[config.mk]
export PLATFORM = ihp-sg13g2
export DESIGN_NAME = bmf_err_sampler
export DESIGN_NICKNAME = d
export VERILOG_FILES = /design/src/rtl/bmf_sampler_pkg.sv /design/src/rtl/bmf_popcount.sv /design/src/rtl/bmf_err_sampler.sv
export SDC_FILE = /design/constraint.sdc
export NUM_CORES = 1
export LEC_CHECK = 0
export CAP_MARGIN = 5
export CORE_MARGIN = 35
export CORE_UTILIZATION = 40
export DETAILED_ROUTE_END_ITERATION = 12
export DONT_BUFFER_PORTS = 1
export SYNTH_ARGS = -nofsm -noshare
export SYNTH_HDL_FRONTEND = slang
export SYNTH_HIERARCHICAL = 1
export SYNTH_SLANG_ARGS = --single-unit
[constraint.sdc]
create_clock -name clk -period 2.8 [get_ports clk]
set_input_delay 0.7 -clock clk [delete_from_list [all_inputs] [get_ports clk]]
set_output_delay 0.7 -clock clk [all_outputs]
set_load 0.02 [all_outputs]
[src/rtl/bmf_sampler_pkg.sv]
// Shared definitions for the BMF error sampler.
// Holds the sequencer state encoding, the Galois LFSR constants and
// small arithmetic helpers used by the sampler datapath.
package bmf_sampler_pkg;

  typedef enum logic [1:0] {
    ST_IDLE  = 2'd0,
    ST_RUN   = 2'd1,
    ST_DRAIN = 2'd2,
    ST_DONE  = 2'd3
  } state_e;

  localparam logic [15:0] LFSR_TAPS    = 16'hB400;
  localparam logic [15:0] DEFAULT_SEED = 16'hACE1;

  // Add two values and clamp the result at max_val. The 33-bit
  // intermediate keeps the carry so nothing ever wraps.
  function automatic logic [31:0] sat_add(input logic [31:0] a,
                                          input logic [31:0] b,
                                          input logic [31:0] max_val);
    logic [32:0] s;
    s = {1'b0, a} + {1'b0, b};
    if (s > {1'b0, max_val}) return max_val;
    return s[31:0];
  endfunction

  // One step of the right-shifting Galois LFSR.
  function automatic logic [15:0] lfsr_step(input logic [15:0] l);
    logic [15:0] n;
    n = l >> 1;
    if (l[0]) n = n ^ LFSR_TAPS;
    return n;
  endfunction

endpackage

[src/rtl/bmf_popcount.sv]
// Combinational population count of the registered mismatch vector.
// Ports:
//   vec   - input vector, NUM_OUT bits wide (1..16)
//   count - number of ones in vec, 5 bits (max 16)
module bmf_popcount #(
  parameter int NUM_OUT = 5
) (
  input  logic [NUM_OUT-1:0] vec,
  output logic [4:0]         count
);

  always_comb begin
    count = '0;
    for (int i = 0; i < NUM_OUT; i++) begin
      count = count + 5'(vec[i]);
    end
  end

endmodule

[src/rtl/bmf_err_sampler.sv]
// Sequencer and error-metric engine for a BMF-partitioned approximate
// sub-circuit. Drives one vector per cycle into the exact and approximate
// partition instances and accumulates mismatch count, Hamming-distance
// sum and worst-case Hamming distance.
// Ports:
//   clk, rst        - clock, synchronous active-high reset
//   start, abort    - begin a run (IDLE/DONE only) / stop current run
//   mode_exh        - 1 = exhaustive sweep, 0 = LFSR random sampling
//   num_samples     - sample count in LFSR mode (latched at start)
//   seed            - LFSR seed (latched at start, 0 selects LFSR_SEED)
//   dut_in          - vector driven to both partition instances
//   exact_out       - exact partition response
//   approx_out      - approximate partition response
//   busy, done      - run in progress / results final
//   mismatch_cnt    - samples with any differing output bit
//   hd_sum          - saturating sum of per-sample Hamming distances
//   hd_max          - worst per-sample Hamming distance
module bmf_err_sampler
  import bmf_sampler_pkg::*;
#(
  parameter int          NUM_IN    = 10,
  parameter int          NUM_OUT   = 5,
  parameter int          CNT_W     = 16,
  parameter int          SUM_W     = 20,
  parameter logic [15:0] LFSR_SEED = DEFAULT_SEED
) (
  input  logic               clk,
  input  logic               rst,
  input  logic               start,
  input  logic               abort,
  input  logic               mode_exh,
  input  logic [CNT_W-1:0]   num_samples,
  input  logic [15:0]        seed,
  output logic [NUM_IN-1:0]  dut_in,
  input  logic [NUM_OUT-1:0] exact_out,
  input  logic [NUM_OUT-1:0] approx_out,
  output logic               busy,
  output logic               done,
  output logic [CNT_W-1:0]   mismatch_cnt,
  output logic [SUM_W-1:0]   hd_sum,
  output logic [4:0]         hd_max
);

  // The sample index must hold both num_samples and 2^NUM_IN.
  localparam int IDX_W = (CNT_W > NUM_IN) ? CNT_W + 1 : NUM_IN + 1;
  localparam logic [31:0] MIS_MAX = 32'((64'd1 << CNT_W) - 64'd1);
  localparam logic [31:0] SUM_MAX = 32'((64'd1 << SUM_W) - 64'd1);

  state_e             state_q, state_d;
  logic               mode_q, mode_d;
  logic [IDX_W-1:0]   n_q, n_d;
  logic [IDX_W-1:0]   idx_q, idx_d;
  logic [15:0]        lfsr_q, lfsr_d;
  logic [NUM_IN-1:0]  dut_in_q, dut_in_d;
  logic [NUM_OUT-1:0] xor_q, xor_d;
  logic               xor_vld_q, xor_vld_d;
  logic [CNT_W-1:0]   mismatch_q, mismatch_d;
  logic [SUM_W-1:0]   hd_sum_q, hd_sum_d;
  logic [4:0]         hd_max_q, hd_max_d;

  logic [4:0]         pop_cnt;
  logic [15:0]        seed_eff;
  logic [15:0]        lfsr_next;

  bmf_popcount #(.NUM_OUT(NUM_OUT)) u_popcount (
    .vec   (xor_q),
    .count (pop_cnt)
  );

  assign seed_eff  = (seed == 16'd0) ? LFSR_SEED : seed;
  assign lfsr_next = lfsr_step(lfsr_q);

  // Next-state logic. Stage 2 accumulation is computed first so that a
  // start in IDLE/DONE can override it with the cleared values. Abort
  // suppresses both the stage-1 capture and the stage-2 update so the
  // in-flight sample never reaches the accumulators.
  always_comb begin
    state_d    = state_q;
    mode_d     = mode_q;
    n_d        = n_q;
    idx_d      = idx_q;
    lfsr_d     = lfsr_q;
    dut_in_d   = dut_in_q;
    xor_d      = xor_q;
    xor_vld_d  = 1'b0;
    mismatch_d = mismatch_q;
    hd_sum_d   = hd_sum_q;
    hd_max_d   = hd_max_q;

    if (xor_vld_q && !abort) begin
      mismatch_d = CNT_W'(sat_add(32'(mismatch_q),
                                  (xor_q != '0) ? 32'd1 : 32'd0, MIS_MAX));
      hd_sum_d   = SUM_W'(sat_add(32'(hd_sum_q), 32'(pop_cnt), SUM_MAX));
      if (pop_cnt > hd_max_q) hd_max_d = pop_cnt;
    end

    case (state_q)
      ST_IDLE, ST_DONE: begin
        if (abort) begin
          state_d = ST_IDLE;
        end else if (start) begin
          mode_d     = mode_exh;
          n_d        = mode_exh ? (IDX_W'(1) << NUM_IN) : IDX_W'(num_samples);
          idx_d      = IDX_W'(1);
          lfsr_d     = seed_eff;
          dut_in_d   = mode_exh ? '0 : seed_eff[NUM_IN-1:0];
          mismatch_d = '0;
          hd_sum_d   = '0;
          hd_max_d   = '0;
          state_d    = (!mode_exh && num_samples == '0) ? ST_DRAIN : ST_RUN;
        end
      end
      ST_RUN: begin
        if (abort) begin
          state_d = ST_IDLE;
        end else begin
          xor_d     = exact_out ^ approx_out;
          xor_vld_d = 1'b1;
          // The run ends on the last vector, so the exhaustive counter
          // never has to wrap.
          if (idx_q == n_q) begin
            state_d = ST_DRAIN;
          end else begin
            idx_d = idx_q + IDX_W'(1);
            if (mode_q) begin
              dut_in_d = dut_in_q + NUM_IN'(1);
            end else begin
              lfsr_d   = lfsr_next;
              dut_in_d = lfsr_next[NUM_IN-1:0];
            end
          end
        end
      end
      ST_DRAIN: begin
        state_d = abort ? ST_IDLE : ST_DONE;
      end
      default: state_d = ST_IDLE;
    endcase
  end

  // State registers with synchronous reset.
  always_ff @(posedge clk) begin
    if (rst) begin
      state_q    <= ST_IDLE;
      mode_q     <= 1'b0;
      n_q        <= '0;
      idx_q      <= '0;
      lfsr_q     <= '0;
      dut_in_q   <= '0;
      xor_q      <= '0;
      xor_vld_q  <= 1'b0;
      mismatch_q <= '0;
      hd_sum_q   <= '0;
      hd_max_q   <= '0;
    end else begin
      state_q    <= state_d;
      mode_q     <= mode_d;
      n_q        <= n_d;
      idx_q      <= idx_d;
      lfsr_q     <= lfsr_d;
      dut_in_q   <= dut_in_d;
      xor_q      <= xor_d;
      xor_vld_q  <= xor_vld_d;
      mismatch_q <= mismatch_d;
      hd_sum_q   <= hd_sum_d;
      hd_max_q   <= hd_max_d;
    end
  end

  assign dut_in       = dut_in_q;
  assign busy         = (state_q == ST_RUN) || (state_q == ST_DRAIN);
  assign done         = (state_q == ST_DONE);
  assign mismatch_cnt = mismatch_q;
  assign hd_sum       = hd_sum_q;
  assign hd_max       = hd_max_q;

endmodule

Word-level counts from Yosys, hierarchy flattened
Cells that the tools add are included.

cells by class
  add/subtract/negate cells = 8
  multiply operators = 0
  divide/modulo/power cells = 0
  $lt $le $gt $ge = 3
  equality and inequality tests = 11
  shift operators = 0
  muxes and demuxes = 51
  bitwise logic cells = 4
  reductions and logical operators = 17

operators with widths
  operator                 number
  $mux W16                 14
  $mux W20                 6
  $mux W17                 4
  $mux W10                 6
  $pmux W17 S2             1
  $logic_not A16 Y1        2
  $pmux W16 S2             1
  $mux W5                  5
  $add A20 B5 Y21          1
  $gt A21 B20 Y1 const B   1
  $pmux W10 S2             1
  $add A16 B1 Y17          1
  $add A17 B1 Y17 const B  1
  $eq A17 B17 Y1           1
  $gt A17 B16 Y1 const B   1
  $add A5 B1 Y5            3
  $mux W2                  6
  $add A10 B1 Y10 const B  1
  $ne A2 B2 Y1 const B     5
  $mux W1                  6
  $ne A3 B3 Y1 const B     2
  $pmux W2 S3              1
  $reduce_and A6 Y1        1
  $gt A5 B5 Y1             1
  16 further kinds         22

word-level totals
  flip-flop bits (word level) = 110
  latch bits = 0
  memory bits (writable) = 0
  memory bits (read-only) = 0
  input bits = 47
  output and inout bits = 53
  logic and storage cells = 105
  memories = 0

Logic depth before layout (Yosys ltp)
Gate-level depths: netlist (run 1).

  word-level depth = 13
  depth in mapped cells = 11
  gate-level depth less buffers = 9

Cells and area by module
Netlist (run 1), hierarchy kept.

by module, submodules not included
  module           times used  cells each  area each (µm²)  seq. area each (µm²)
  bmf_err_sampler  1           741         11,615.0         5,339.8
  bmf_popcount     1           18          208.7            0.0

Least setup slack after synthesis (run 1)
No wires, ideal clock.

  path kind = in2reg
  start point = input abort
  end point = register mismatch_q[12] (netlist: mismatch_cnt[12])
  library setup time = 0.126 ns
  arrival = 1.622 ns
  data required time = 2.674 ns
  setup slack = 1.052 ns
  cell stages on the path = 8
  path buffers = 2
  path through = nor2b_2 -> buf_8 -> o21ai_1 -> nor4_2 -> and3_1 -> buf_8 -> and4_1 -> nor3_1

on the way
  longest elaborated chain between the ends = 6

ends and longest elaborated chain
  element               line                    text
  start, declared       bmf_err_sampler.sv:30   input logic abort,
  $logic_not A1 Y1      bmf_err_sampler.sv:90   if (xor_vld_q && !abort) begin
  $logic_and A1 B1 Y1   bmf_err_sampler.sv:90
  $mux W16              bmf_err_sampler.sv:90
  $mux W16              bmf_err_sampler.sv:101  end else if (start) begin
  $mux W16              bmf_err_sampler.sv:99   if (abort) begin
  $mux W16 *            bmf_err_sampler.sv:97   case (state_q)
  end signal, assigned  bmf_err_sampler.sv:164  mismatch_q <= mismatch_d;
  end, declared         bmf_err_sampler.sv:57   logic [CNT_W-1:0] mismatch_q, mismatch_d;

Mark *: on every way between the ends. The rest lies on a longest branch, timed or not.
A chain may end at the register's enable or synchronous reset.

Final worst setup path (run 1)
  start point = register xor_q[4]
  end point = register hd_sum_q[6] (netlist: hd_sum[6])

on the way
  longest elaborated chain between the ends = 10

ends and longest elaborated chain
  element                 line                    text
  start, declared         bmf_err_sampler.sv:55   logic [NUM_OUT-1:0] xor_q, xor_d;
  start signal, assigned  bmf_err_sampler.sv:162  xor_q <= xor_d;
  $add A5 B1 Y5 *         bmf_popcount.sv:15      count = count + 5'(vec[i]);
  net pop_cnt[0]          bmf_err_sampler.sv:61   logic [4:0] pop_cnt;
  $add A20 B5 Y21 *       bmf_sampler_pkg.sv:22   s = {1'b0, a} + {1'b0, b};
  $gt A21 B20 Y1          bmf_sampler_pkg.sv:23   if (s > {1'b0, max_val}) return max_val;
  $mux W1                 bmf_sampler_pkg.sv:23
  $mux W1                 bmf_err_sampler.sv:90
  $mux W20 *              bmf_sampler_pkg.sv:24   return s[31:0];
  $mux W20 *              bmf_err_sampler.sv:90
  $mux W20                bmf_err_sampler.sv:101
  $mux W20                bmf_err_sampler.sv:99
  $mux W20 *              bmf_err_sampler.sv:97
  end signal, assigned    bmf_err_sampler.sv:165  hd_sum_q <= hd_sum_d;
  end, declared           bmf_err_sampler.sv:58   logic [SUM_W-1:0] hd_sum_q, hd_sum_d;

Mark *: on every way through the listed nets, which the timed path passes. The rest lies on a longest branch. The select of a mux whose other input is x is not followed.

==> results of run 1 <==
==> state kept, by name, summed over array words and instances, names as in the netlist <==
name / flops
mode_q: 1
mismatch_cnt: 16
idx_q: 17
lfsr_q: 16
hd_max: 5
xor_vld_q: 1
hd_sum: 20
dut_in: 10
n_q: 16
xor_q: 5
state_q: 2
==> final cells by class <==
| cell class | instances | area [um^2] | area share, % |
|---|---|---|---|
| multi-input combinational | 536 | 5610 | 42.8 |
| inverter | 63 | 343 | 2.62 |
| clock inverter | 3 | 16.3 | 0.125 |
| tie | 111 | 806 | 6.14 |
| timing repair buffer | 34 | 249 | 1.90 |
| sequential | 109 | 5340 | 40.7 |
| clock buffer | 17 | 749 | 5.71 |
==> metrics by stage <==
step | instances | power [mW] | util, % | cell area [um^2] | hold WS (ns)
after floorplan | 868 | 2.42 | - | 12600 | 0.283
after global placement | 853 | 2.45 | 43.2 | 12300 | 0.291
after detailed placement | 853 | 2.45 | 43.2 | 12300 | 0.294
after CTS | 873 | 3.78 | 45.9 | 13100 | 0.303
after global routing | 873 | 3.87 | 45.9 | 13100 | 0.327
final | 873 | 3.74 | 45.9 | 13100 | 0.299
==> placed cells by master, fill, tap and decap left out, drive strengths merged, types with 15 or more instances in the layout <==
| cell type | instances |
|---|---|
| o21ai | 30 |
| nor2 | 68 |
| a22oi | 22 |
| and2 | 29 |
| buf | 51 |
| xnor2 | 36 |
| dfrbpq | 109 |
| a221oi | 31 |
| nand2 | 52 |
| nand4 | 20 |
| and3 | 15 |
| nand3 | 28 |
| inv | 66 |
| nor3 | 38 |
| tiehi | 109 |
| nor2b | 18 |
| a21oi | 54 |
| mux2 | 19 |
==> worst register-to-register path: stages, from the launching register on <==
cell and delay [ns]:
dfrbpq_1 0.24, xnor2_1 0.13, xnor2_1 0.12, xnor2_1 0.22, nand2_1 0.14, a221oi_1 0.21
a21oi_1 0.13, nor3_1 0.43, buf_1 0.23, a21oi_1 0.09, nor3_1 0.12
==> metal layers <==
layer / vias to the layer above / part of all wire, %
Metal2: 2411 / 51
Metal1: 2836 / -
Metal3: 48 / 48
Metal4: 0 / 0.93
Metal5: - / 0
==> cells by family after synthesis <==
kind of cell | count (synthesis) | synth area share (%)
AO/OA/AOI/OAI | 150 | 13.8
XOR/XNOR | 50 | 6.14
buffers and inverters | 112 | 7.27
flip-flops | 109 | 45.2
multiplexers | 19 | 2.92
other | 2 | 0.123
AND/OR/NAND/NOR | 317 | 24.6
==> final timing paths <==
kind                                 from   endpoint  slack (ns)  cells past startpoint
worst max-delay path             xor_q[4]  hd_sum[6]        0.62                     10
worst min-delay path            lfsr_q[4]  lfsr_q[4]        0.30                      2
worst min register to register  lfsr_q[4]  lfsr_q[4]        0.30                      2
worst max register to register   xor_q[4]  hd_sum[6]        0.62                     10
==> where the power goes <==
part,switching (mW),total [mW],internal [mW]
clock network,0.447,1.31,0.859
registers,0.0390,2.21,2.17
logic,0.137,0.224,0.0867
total,0.623,3.74,3.12
==> metrics.csv, run 1 <==
stage;metric;value;unit
run_status;outcome;finished, violations left;
run_status;violations;fanout limit;
clocking;ctsResizeCount;0;
setup_path;cpMostUsedCell;xnor2_1;
grt;grt_pass1_vias;5382;
synth;synth-seq-cells;109;
timing;tightest_slew;0.514;ns
synth;ys_seq_area_share;45.2;%
timing;drv_fanout;1;
flow_run;maxCapViolCount;0;
setup_path;worstSetupStartpointType;flop;
grt;gr-usage-metal3;9.68;%
clocking;clock-sinks;109;
clocking;cts_root_buffer;buf_8;
routing;routed-via-count;5295;
synth;syn-cell-area;11800;um^2
grt;grtUsageTotal;5.48;%
grt;use_metal4;0;%
timing;fin_tns_setup;0;ns
floorplanning;die_h;242;um
synth;yosys-top-cells-area;dfrbpq_1 (45%), xnor2_1 (4.4%), nor2_1 (4.2%), a21oi_1 (4.0%), a221oi_1 (3.8%);
clocking;cts_tree;built;
grt;antenna_found_initial;0;
placement;port_buffers;0;
timing;drv_slew;0;
clocking;clk_path_buf_depth;2;
timing;slew_headroom;79.5;%
routing;drt_iter0_drc;242;
routing;viasPerCell;6.07;
layout;drive_above_1_share;3.67;%
synth;yosys.area.top_type;dfrbpq_1;
setup_path;cp_num_buf_inv;1;
clocking;clk_pin_slew_worst_paths;0.03;ns
setup_path;end_kind;flop;
floorplanning;fp.dieW;242;um
placement;gp_congestion;0.529;
routing;wl_metal2;12.3;mm
clocking;cts_buffers;17;
timing;min_period;2.18;ns
layout;area_growth_syn_to_layout;10.9;%
synth;ys_types;39;
power_and_ir_drop;pwr_density_cell;286;nW/um^2
grt;grt_use_metal2;12.5;%
timing;finalCritPeriodShare;77.7;%
setup_path;critPathMaxFanout;7;
setup_path;worst_path_dominant_cell_family;simple AND/OR/NAND/NOR gates;
clocking;hold_buffers;0;
setup_path;crit_type;reg2reg;
synth;netlist_top_cells_count;dfrbpq_1 (109), nor2_1 (68), inv_1 (63);
layout;fillerInstances;1731;
routing;wirelength;24.2;mm
setup_path;path_cells;xnor2_1 > xnor2_1 > xnor2_1 > nand2_1 > a221oi_1 > a21oi_1 > nor3_1 > buf_1 > a21oi_1 > nor3_1;
routing;first_pass_iters;6;
floorplanning;die_area;58500;um^2
routing;drc;0;
power_and_ir_drop;vdd_drop_max;4240;uV
grt;grt_max_degree;41;
timing;fin_worst_skew;0.00362;ns
floorplanning;start_util;41.4;%
placement;detailed_place_hpwl;19.5;mm
synth;avgSynthCellArea;15.6;um^2
timing;postLayoutSetupSlackWorst;0.624;ns
routing;wl_metal4;226;um
grt;grt.busiest_layer;Metal2;
synth;synthCells;759;
routing;wire_per_inst;27.8;um
timing;hold_violations;0;
setup_path;arrival;2.34;ns
layout;antenna_cells;0;
clocking;cts_setup_buffers;0;
routing;wl_metal3;11.8;mm
clocking;htreeDepth;4;
grt;grt_pass1_wl;36.8;mm
floorplanning;io-pin-count;100;
power_and_ir_drop;p_leak;1010;nW
synth;ys.flop_type;dfrbpq_1;
synth;synth_top_area_share;45.2;%
synth;ys.warnings.count;4;
grt;grt-ovfl-total;0;
timing;rsz0062_at_grt;no;
timing;fmax;460;MHz
hold_path;holdCritPathClass;reg2reg;
layout;finalNetCount;919;
setup_path;slowest_delay;0.43;ns
routing;ant_nets;0;
floorplanning;coreArea;28600;um^2
synth;synth_most_common_cell;dfrbpq_1;
floorplanning;num_rows;44;
timing;setup_violations;0;
clocking;clk_latency;0.30;ns
setup_path;crit_required;2.97;ns
setup_path;cpMaxStageDelayCell;nor3_1;
placement;dp_slack;0.683;ns
floorplanning;tap_cells;0;
Note: power is estimated with default switching activity, not from simulation.
==> inputs of run 2 (changes only) <==
--- a/config.mk
+++ b/config.mk
@@ -5,6 +5,7 @@
 export SDC_FILE = /design/constraint.sdc
 export NUM_CORES = 1
 export LEC_CHECK = 0
+export ABC_AREA = 1
 export CAP_MARGIN = 5
 export CORE_MARGIN = 35
 export CORE_UTILIZATION = 40
==> constraint.sdc (replaced) <==
create_clock -name clk -period 1.8 [get_ports clk]
set_input_delay 0.45 -clock clk [delete_from_list [all_inputs] [get_ports clk]]
set_output_delay 0.45 -clock clk [all_outputs]
set_load 0.02 [all_outputs]
==> metrics.csv, run 2 <==
stage;metric;value;unit;change
power_and_ir_drop;p_leak;899;nW;-11%
power_and_ir_drop;internal_power;4.90;mW;+57%
layout;final_common_cell;tiehi;;
power_and_ir_drop;swShare;17.1;%;+0.51 points
routing;wire_per_inst;24.8;um;-11%
setup_path;crit_type;reg2reg;;
setup_path;arrival;2.20;ns;-0.14 ns
clocking;clk_pin_slew_worst_paths;0.03;ns;about the same
floorplanning;die_area;55600;um^2;-5.0%
layout;largest_reg_flops;20;;unchanged
synth;yosys.area.top_type;dfrbpq_1;;
synth;ys_types;34;;-13%
power_and_ir_drop;comb_power_share;6.0;%;about the same
setup_path;crit_required;1.98;ns;-0.99 ns
clocking;htreeDepth;4;;unchanged
layout;layout_common_cells;tiehi (109), buf_1 (107), dfrbpq_1 (107);;
timing;postLayoutSetupSlackWorst;-0.224;ns;-0.848 ns
synth;ys_seq_area_share;48.6;%;+3.4 points
setup_path;worstSetupStartpointType;flop;;
layout;finalNetCount;997;;+8.5%
floorplanning;tap_cells;0;;unchanged
timing;hold_violations;0;;unchanged
timing;drv_fanout;1;;unchanged
setup_path;worst_path_dominant_cell_family;buffers and inverters;;
layout;antenna_cells;0;;unchanged
placement;gp_congestion;0.524;;-0.87%
synth;avgSynthCellArea;14.6;um^2;-6.4%
clocking;clock-sinks;109;;unchanged
clocking;cts_root_buffer;buf_8;;
synth;synth_mux_area_share;0;%;-2.9 points
timing;fmax;494;MHz;+7.5%
timing;finalCritPeriodShare;112;%;+35 points
setup_path;critPathMaxFanout;4;;-3
clocking;clk_path_buf_depth;2;;unchanged
grt;grt_max_degree;17;;-59%
timing;drv_slew;0;;unchanged
timing;holdWs;0.203;ns;-0.0954 ns
hold_path;holdCritPathClass;in2reg;;
routing;viasPerCell;5.45;;-10%
synth;ys.flop_type;dfrbpq_1;;
timing;slew_headroom;87.1;%;+7.6 points
setup_path;path_cells;inv_1 > nand2_1 > nand3_1 > nand2_2 > nand2_2 > a21oi_2 > xnor2_1 > nor2_2 > o21ai_1 > nand2_2 > buf_1 > buf_1 > buf_1 > buf_1 > buf_1 > buf_1 > buf_1 > buf_1 > buf_1 > buf_1 > buf_1 > a21oi_2 > nor3_2;;
power_and_ir_drop;pwr_density_cell;446;nW/um^2;+56%
clocking;cts_buffers;17;;unchanged
grt;grtUsageTotal;5.74;%;+0.26 points
synth;synthCells;754;;-0.66%
flow_run;maxCapViolCount;0;;unchanged
routing;ant_nets;0;;unchanged
floorplanning;fp.dieW;236;um;-2.5%
run_status;violations;fanout limit, setup timing;;
placement;port_buffers;0;;unchanged
timing;fin_worst_skew;0.00251;ns;-0.00111 ns
synth;synth-seq-cells;109;;unchanged
setup_path;cp_num_buf_inv;12;;+11
floorplanning;io-pin-count;100;;unchanged
synth;netlist_top_cells_count;dfrbpq_1 (109), inv_1 (97), a21oi_1 (88);;
layout;area_growth_syn_to_layout;20.4;%;
grt;antenna_found_initial;0;;unchanged
synth;syn-cell-area;11000;um^2;-7.0%
clocking;clk_latency;0.30;ns;about the same
synth;yosys-top-cells-area;dfrbpq_1 (49%), a21oi_1 (7.3%), o21ai_1 (5.9%), nor2_1 (5.5%), inv_1 (4.8%);;
routing;wirelength;23.8;mm;-1.6%
clocking;cts_tree;built;;
setup_path;r2r_slack;-0.22;ns;-0.85 ns
timing;rsz0062_at_grt;yes;;
power_and_ir_drop;p_clk_share;36.1;%;+1.2 points
floorplanning;start_util;40.9;%;-0.51 points
grt;grt_pass1_vias;5393;;+0.20%
power_and_ir_drop;vdd_drop_max;8930;uV;+110%
floorplanning;die_h;236;um;-2.5%
placement;detailed_place_hpwl;19.0;mm;-2.6%
synth;synth_most_common_cell;dfrbpq_1;;
synth;synth_compound_area_share;15.7;%;+1.9 points
routing;drc;0;;unchanged
setup_path;cpMaxStageDelayCell;dfrbpq_2;;
timing;setup_violations;20;;+20
floorplanning;num_rows;43;;-2.3%
routing;routed-via-count;5240;;-1.0%
layout;stdcell_count;962;;+10%
setup_path;slowest_delay;0.20;ns;-0.23 ns
grt;grt-ovfl-total;0;;unchanged
run_status;outcome;finished, violations left;;
power_and_ir_drop;seqPwrFrac;57.9;%;-1.2 points
setup_path;end_kind;flop;;
routing;first_pass_iters;4;;-2
synth;synth_xor_area_share;5.81;%;-0.33 points
synth;synth_top_area_share;48.6;%;+3.4 points
synth;ys.warnings.count;4;;unchanged
grt;grt_pass1_wl;36.2;mm;-1.7%
placement;dp.cells;902;;+5.7%
setup_path;cpMostUsedCell;buf_1;;
layout;drive_above_1_share;8.00;%;+4.3 points
synth;synth_comb_area_leader;simple AND/OR/NAND/NOR gates;;
timing;min_period;2.02;ns;-0.152 ns
clocking;hold_buffers;0;;unchanged
power_and_ir_drop;p_sw;1.01;mW;+63%
floorplanning;coreArea;26900;um^2;-5.8%
synth;synth-simple-area-share;22.1;%;-2.5 points
timing;tightest_slew;0.324;ns;-0.190 ns
routing;drt_iter0_drc;182;;-25%
run 2: cell count changes after synthesis, sizes merged, moves of 10 or more:
| cell | before | now |
|---|---|---|
| mux2 | 19 | 0 |
| a221oi | 31 | 8 |
| nor2 | 68 | 90 |
| nand4 | 20 | 10 |
| inv | 63 | 98 |
| and2 | 29 | 6 |
| a21o | 13 | 1 |
| o21ai | 30 | 72 |
| buf | 49 | 37 |
| and3 | 15 | 1 |
| a21oi | 54 | 89 |
| a22oi | 22 | 12 |
run 2: power groups by stage:
stage | registers (mW) | clock network (mW) | logic, mW
floorplan | 3.45 | 0 | 0.260
global placement | 3.46 | 0 | 0.342
detailed placement | 3.46 | 0 | 0.344
CTS | 3.43 | 2.19 | 0.352
global route | 3.43 | 2.27 | 0.405
finish | 3.42 | 2.13 | 0.355
run 2: metrics by stage:
step / util, % / setup TNS, ns / cell area (um^2) / power [mW] / worst slack (ns)
final: 49.2 / -2.91 / 13200 / 5.91 / -0.224
after global routing: 49.2 / -7.15 / 13200 / 6.10 / -0.405
after CTS: 49.1 / -1.31 / 13200 / 5.96 / -0.0960
after detailed placement: 44.8 / -1.37 / 12000 / 3.80 / -0.142
after global placement: 44.8 / -0.137 / 12000 / 3.80 / -0.0347
after floorplan: - / 0 / 11800 / 3.71 / 0.00343
run 2: per-layer routing:
layer   vias up  track usage [%]  wire [um]
Metal1     2878                -          -
Metal2     2292             14.0      12900
Metal3       70             9.35      10600
Metal4        0           0.0782        265
Metal5        -                0          0
run 2: kinds of logic after synthesis:
group                     count (synthesis)
and+or+nand+nor                         282
AOI/OAI and AO/OA                       182
buffers and inverters                   135
DFF                                     109
xor gates and xnor gates                 44
other                                     2
run 2: final cells by class:
class | instances | area, um^2
fillers | 1636 | 13700
inverters | 98 | 537
flip-flops and latches | 109 | 5340
repair buffers | 105 | 798
multi-input cells | 508 | 4920
clock buffers | 28 | 829
tie cells | 111 | 806
clock inverters | 3 | 16.3
run 2: timing repair:
item | in CTS | in global routing
cloned | 0 | 0
setup buffers | 33 | 6
pin swaps | 14 | 15
gates resized for setup | 16 | 13
endpoints found under the setup margin | 20 | 47
run 2: path summary, 6_finish.rpt:
check             startpoint        end  cells past startpoint
setup / recovery    xor_q[1]  hd_sum[2]                     23
hold / removal           rst  dut_in[6]                      1
hold reg to reg      n_q[10]    n_q[10]                      2
setup reg to reg    xor_q[1]  hd_sum[2]                     23
==> inputs of run 3 (changes only) <==
--- a/config.mk
+++ b/config.mk
@@ -8,9 +8,11 @@
 export ABC_AREA = 1
 export CAP_MARGIN = 5
 export CORE_MARGIN = 35
-export CORE_UTILIZATION = 40
+export CORE_UTILIZATION = 57
 export DETAILED_ROUTE_END_ITERATION = 12
 export DONT_BUFFER_PORTS = 1
+export HOLD_SLACK_MARGIN = 0.05
+export PLACE_DENSITY = 0.78
 export SYNTH_ARGS = -nofsm -noshare
 export SYNTH_HDL_FRONTEND = slang
 export SYNTH_HIERARCHICAL = 1
==> metrics.csv, run 3 (synthesis results as in run 2) <==
stage;metric;value;unit;change
floorplanning;die_h;209;um;-11%
grt;grt_pass1_vias;5289;;-1.9%
placement;port_buffers;0;;unchanged
power_and_ir_drop;total_power;5.92;mW;about the same
layout;stdcell_count;947;;-1.6%
setup_path;worstSetupStartpointType;flop;;
routing;drt_iter0_drc;420;;+130%
layout;antenna_cells;0;;unchanged
layout;area_growth_syn_to_layout;19.8;%;
clocking;clock-sinks;109;;unchanged
clocking;cts_tree;built;;
placement;dp.cells;898;;-0.44%
routing;wire_per_inst;24.9;um;+0.48%
routing;wl_metal4;1.12;mm;+320%
timing;fmax;497;MHz;+0.60%
grt;grtUsageTotal;6.92;%;+1.2 points
floorplanning;num_rows;36;;-16%
routing;wirelength;23.6;mm;-1.1%
setup_path;crit_required;1.98;ns;about the same
power_and_ir_drop;p_sw;1.01;mW;-0.41%
timing;setup_violations;20;;unchanged
routing;wl_metal2;13.2;mm;+1.6%
grt;gr-usage-metal3;9.98;%;+0.63 points
power_and_ir_drop;comb_power_share;6.0;%;about the same
setup_path;path_cells;inv_2 > nand2_2 > nand3_1 > nand2_2 > nand2_2 > a21oi_2 > xnor2_1 > nor2_2 > o21ai_1 > nand2_2 > nand2_2 > nand2_2 > nand3_1 > nand2_1 > nor2_2 > nand2_2 > nor2_2 > nand2_2 > buf_2 > nand2_2 > nor2_2 > nor2_1;;
setup_path;reg2reg_depth;22;;-4.3%
layout;largest_reg_flops;20;;unchanged
placement;detailed_place_hpwl;18.6;mm;-2.1%
timing;drv_slew;0;;unchanged
run_status;outcome;finished, violations left;;
hold_path;hold_depth;1;;unchanged
setup_path;cpMostUsedCell;nand2_2;;
timing;tightest_slew;0.287;ns;-0.0371 ns
routing;ant_nets;0;;unchanged
setup_path;crit_type;reg2reg;;
layout;final_util;69.8;%;+21 points
power_and_ir_drop;seqPwrFrac;58.0;%;about the same
layout;finalNetCount;981;;-1.6%
timing;hold_violations;0;;unchanged
hold_path;holdCritPathClass;in2reg;;
flow_run;maxCapViolCount;0;;unchanged
floorplanning;io-pin-count;100;;unchanged
routing;viasPerCell;5.90;;+8.3%
layout;fillerInstances;902;;-45%
grt;grt_pass1_wl;35.6;mm;-1.5%
clocking;clk_latency;0.30;ns;about the same
setup_path;cp_num_buf_inv;2;;-10
placement;gp_congestion;0.530;;+1.2%
timing;fin_worst_skew;0.00567;ns;+0.00315 ns
setup_path;r2r_slack;-0.21;ns;about the same
clocking;cts_buffers;17;;unchanged
power_and_ir_drop;p_clk_share;36.0;%;about the same
grt;grt.busiest_layer;Metal2;;
clocking;clk_path_buf_depth;2;;unchanged
setup_path;arrival;2.20;ns;about the same
routing;wl_metal3;9.32;mm;-12%
grt;grt_use_metal2;18.5;%;+4.5 points
clocking;cts_root_buffer;buf_8;;
hold_path;min_to;dut_in[6];;
setup_path;rr_endpoint;hd_sum[16];;
hold_path;min_from;rst;;
timing;slew_headroom;88.6;%;+1.5 points
timing;rsz0062_at_grt;yes;;
run_status;violations;fanout limit, setup timing;;
grt;grt-ovfl-total;0;;unchanged
power_and_ir_drop;vdd_drop_max;9410;uV;+5.5%
layout;drive_above_1_share;9.08;%;+1.1 points
power_and_ir_drop;p_leak;425;nW;-53%
power_and_ir_drop;pwr_density_cell;449;nW/um^2;+0.64%
setup_path;slowest_delay;0.21;ns;about the same
timing;fin_tns_setup;-3.47;ns;-0.557 ns
layout;final_common_cell;tiehi;;
setup_path;worst_path_dominant_cell_family;simple AND/OR/NAND/NOR gates;;
floorplanning;tap_cells;0;;unchanged
clocking;hold_buffers;0;;unchanged
routing;first_pass_iters;5;;+1
grt;grt_max_degree;17;;unchanged
timing;drv_fanout;1;;unchanged
floorplanning;start_util;58.3;%;+17 points
timing;min_period;2.01;ns;-0.0121 ns
layout;layout_common_cells;tiehi (109), dfrbpq_1 (105), inv_1 (97);;
setup_path;cpMaxStageDelayCell;dfrbpq_2;;
timing;postLayoutSetupSlackWorst;-0.212;ns;+0.0121 ns
grt;use_metal4;0.107;%;+0.029 points
power_and_ir_drop;swShare;17.1;%;-0.083 points
routing;drc;0;;unchanged
setup_path;r2r_start;xor_q[0];;
timing;finalCritPeriodShare;112;%;-0.67 points
setup_path;end_kind;flop;;
setup_path;critPathMaxFanout;4;;unchanged
clocking;clk_pin_slew_worst_paths;0.03;ns;about the same
floorplanning;fp.dieW;209;um;-11%
clocking;htreeDepth;4;;unchanged
floorplanning;die_area;43600;um^2;-22%
floorplanning;coreArea;18900;um^2;-30%
grt;antenna_found_initial;0;;unchanged
routing;routed-via-count;5588;;+6.6%
power_and_ir_drop;internal_power;4.91;mW;+0.18%
==> run 3: area by class of cell <==
type / instances / area, um^2 / area share, %
clock inverters: 3 / 16.3 / 0.124
clock buffers: 29 / 836 / 6.35
tie cells: 111 / 806 / 6.12
multi-input cells: 508 / 4950 / 37.5
flip-flops and latches: 109 / 5350 / 40.6
inverters: 98 / 541 / 4.10
repair buffers: 89 / 680 / 5.17
==> run 3: layer usage <==
metal,vias up,share of wire [%]
Metal5,-,0
Metal4,0,4.7
Metal3,235,39
Metal2,2509,56
Metal1,2844,-
==> run 3: worst max-delay path by stage <==
stage	from	endpoint	cells past startpoint
floorplan	xor_q[1]	hd_sum[16]	21
global placement	xor_q[1]	hd_sum[11]	20
detailed placement	xor_q[1]	hd_sum[11]	19
CTS	xor_q[1]	hd_sum[16]	21
global route	xor_q[0]	hd_sum[12]	21
finish	xor_q[0]	hd_sum[16]	22
==> run 3: power groups by stage <==
stage,registers [mW],logic [mW],clock network [mW]
2_1_floorplan,3.45,0.260,0
3_3_place_gp,3.46,0.320,0
3_5_place_dp,3.47,0.331,0
4_1_cts,3.43,0.338,2.17
5_1_grt,3.44,0.397,2.25
6_report,3.43,0.355,2.13
==> run 3: per-stage QoR <==
stage	hold slack [ns]	setup slack, ns	cell area, um^2
finish	0.204	-0.212	13200
global route	0.195	-0.359	13200
detailed placement	0.293	-0.107	12000
global placement	0.288	0.0127	12000
floorplan	0.274	0.00343	11800
CTS	0.204	-0.0500	13000
==> run 3: repair_timing <==
| action | CTS | global route |
|---|---|---|
| pin swaps | 6 | 17 |
| setup buffers | 10 | 13 |
| gates cloned | 0 | 0 |
| setup endpoints to repair | 20 | 36 |
| resized for setup | 8 | 31 |
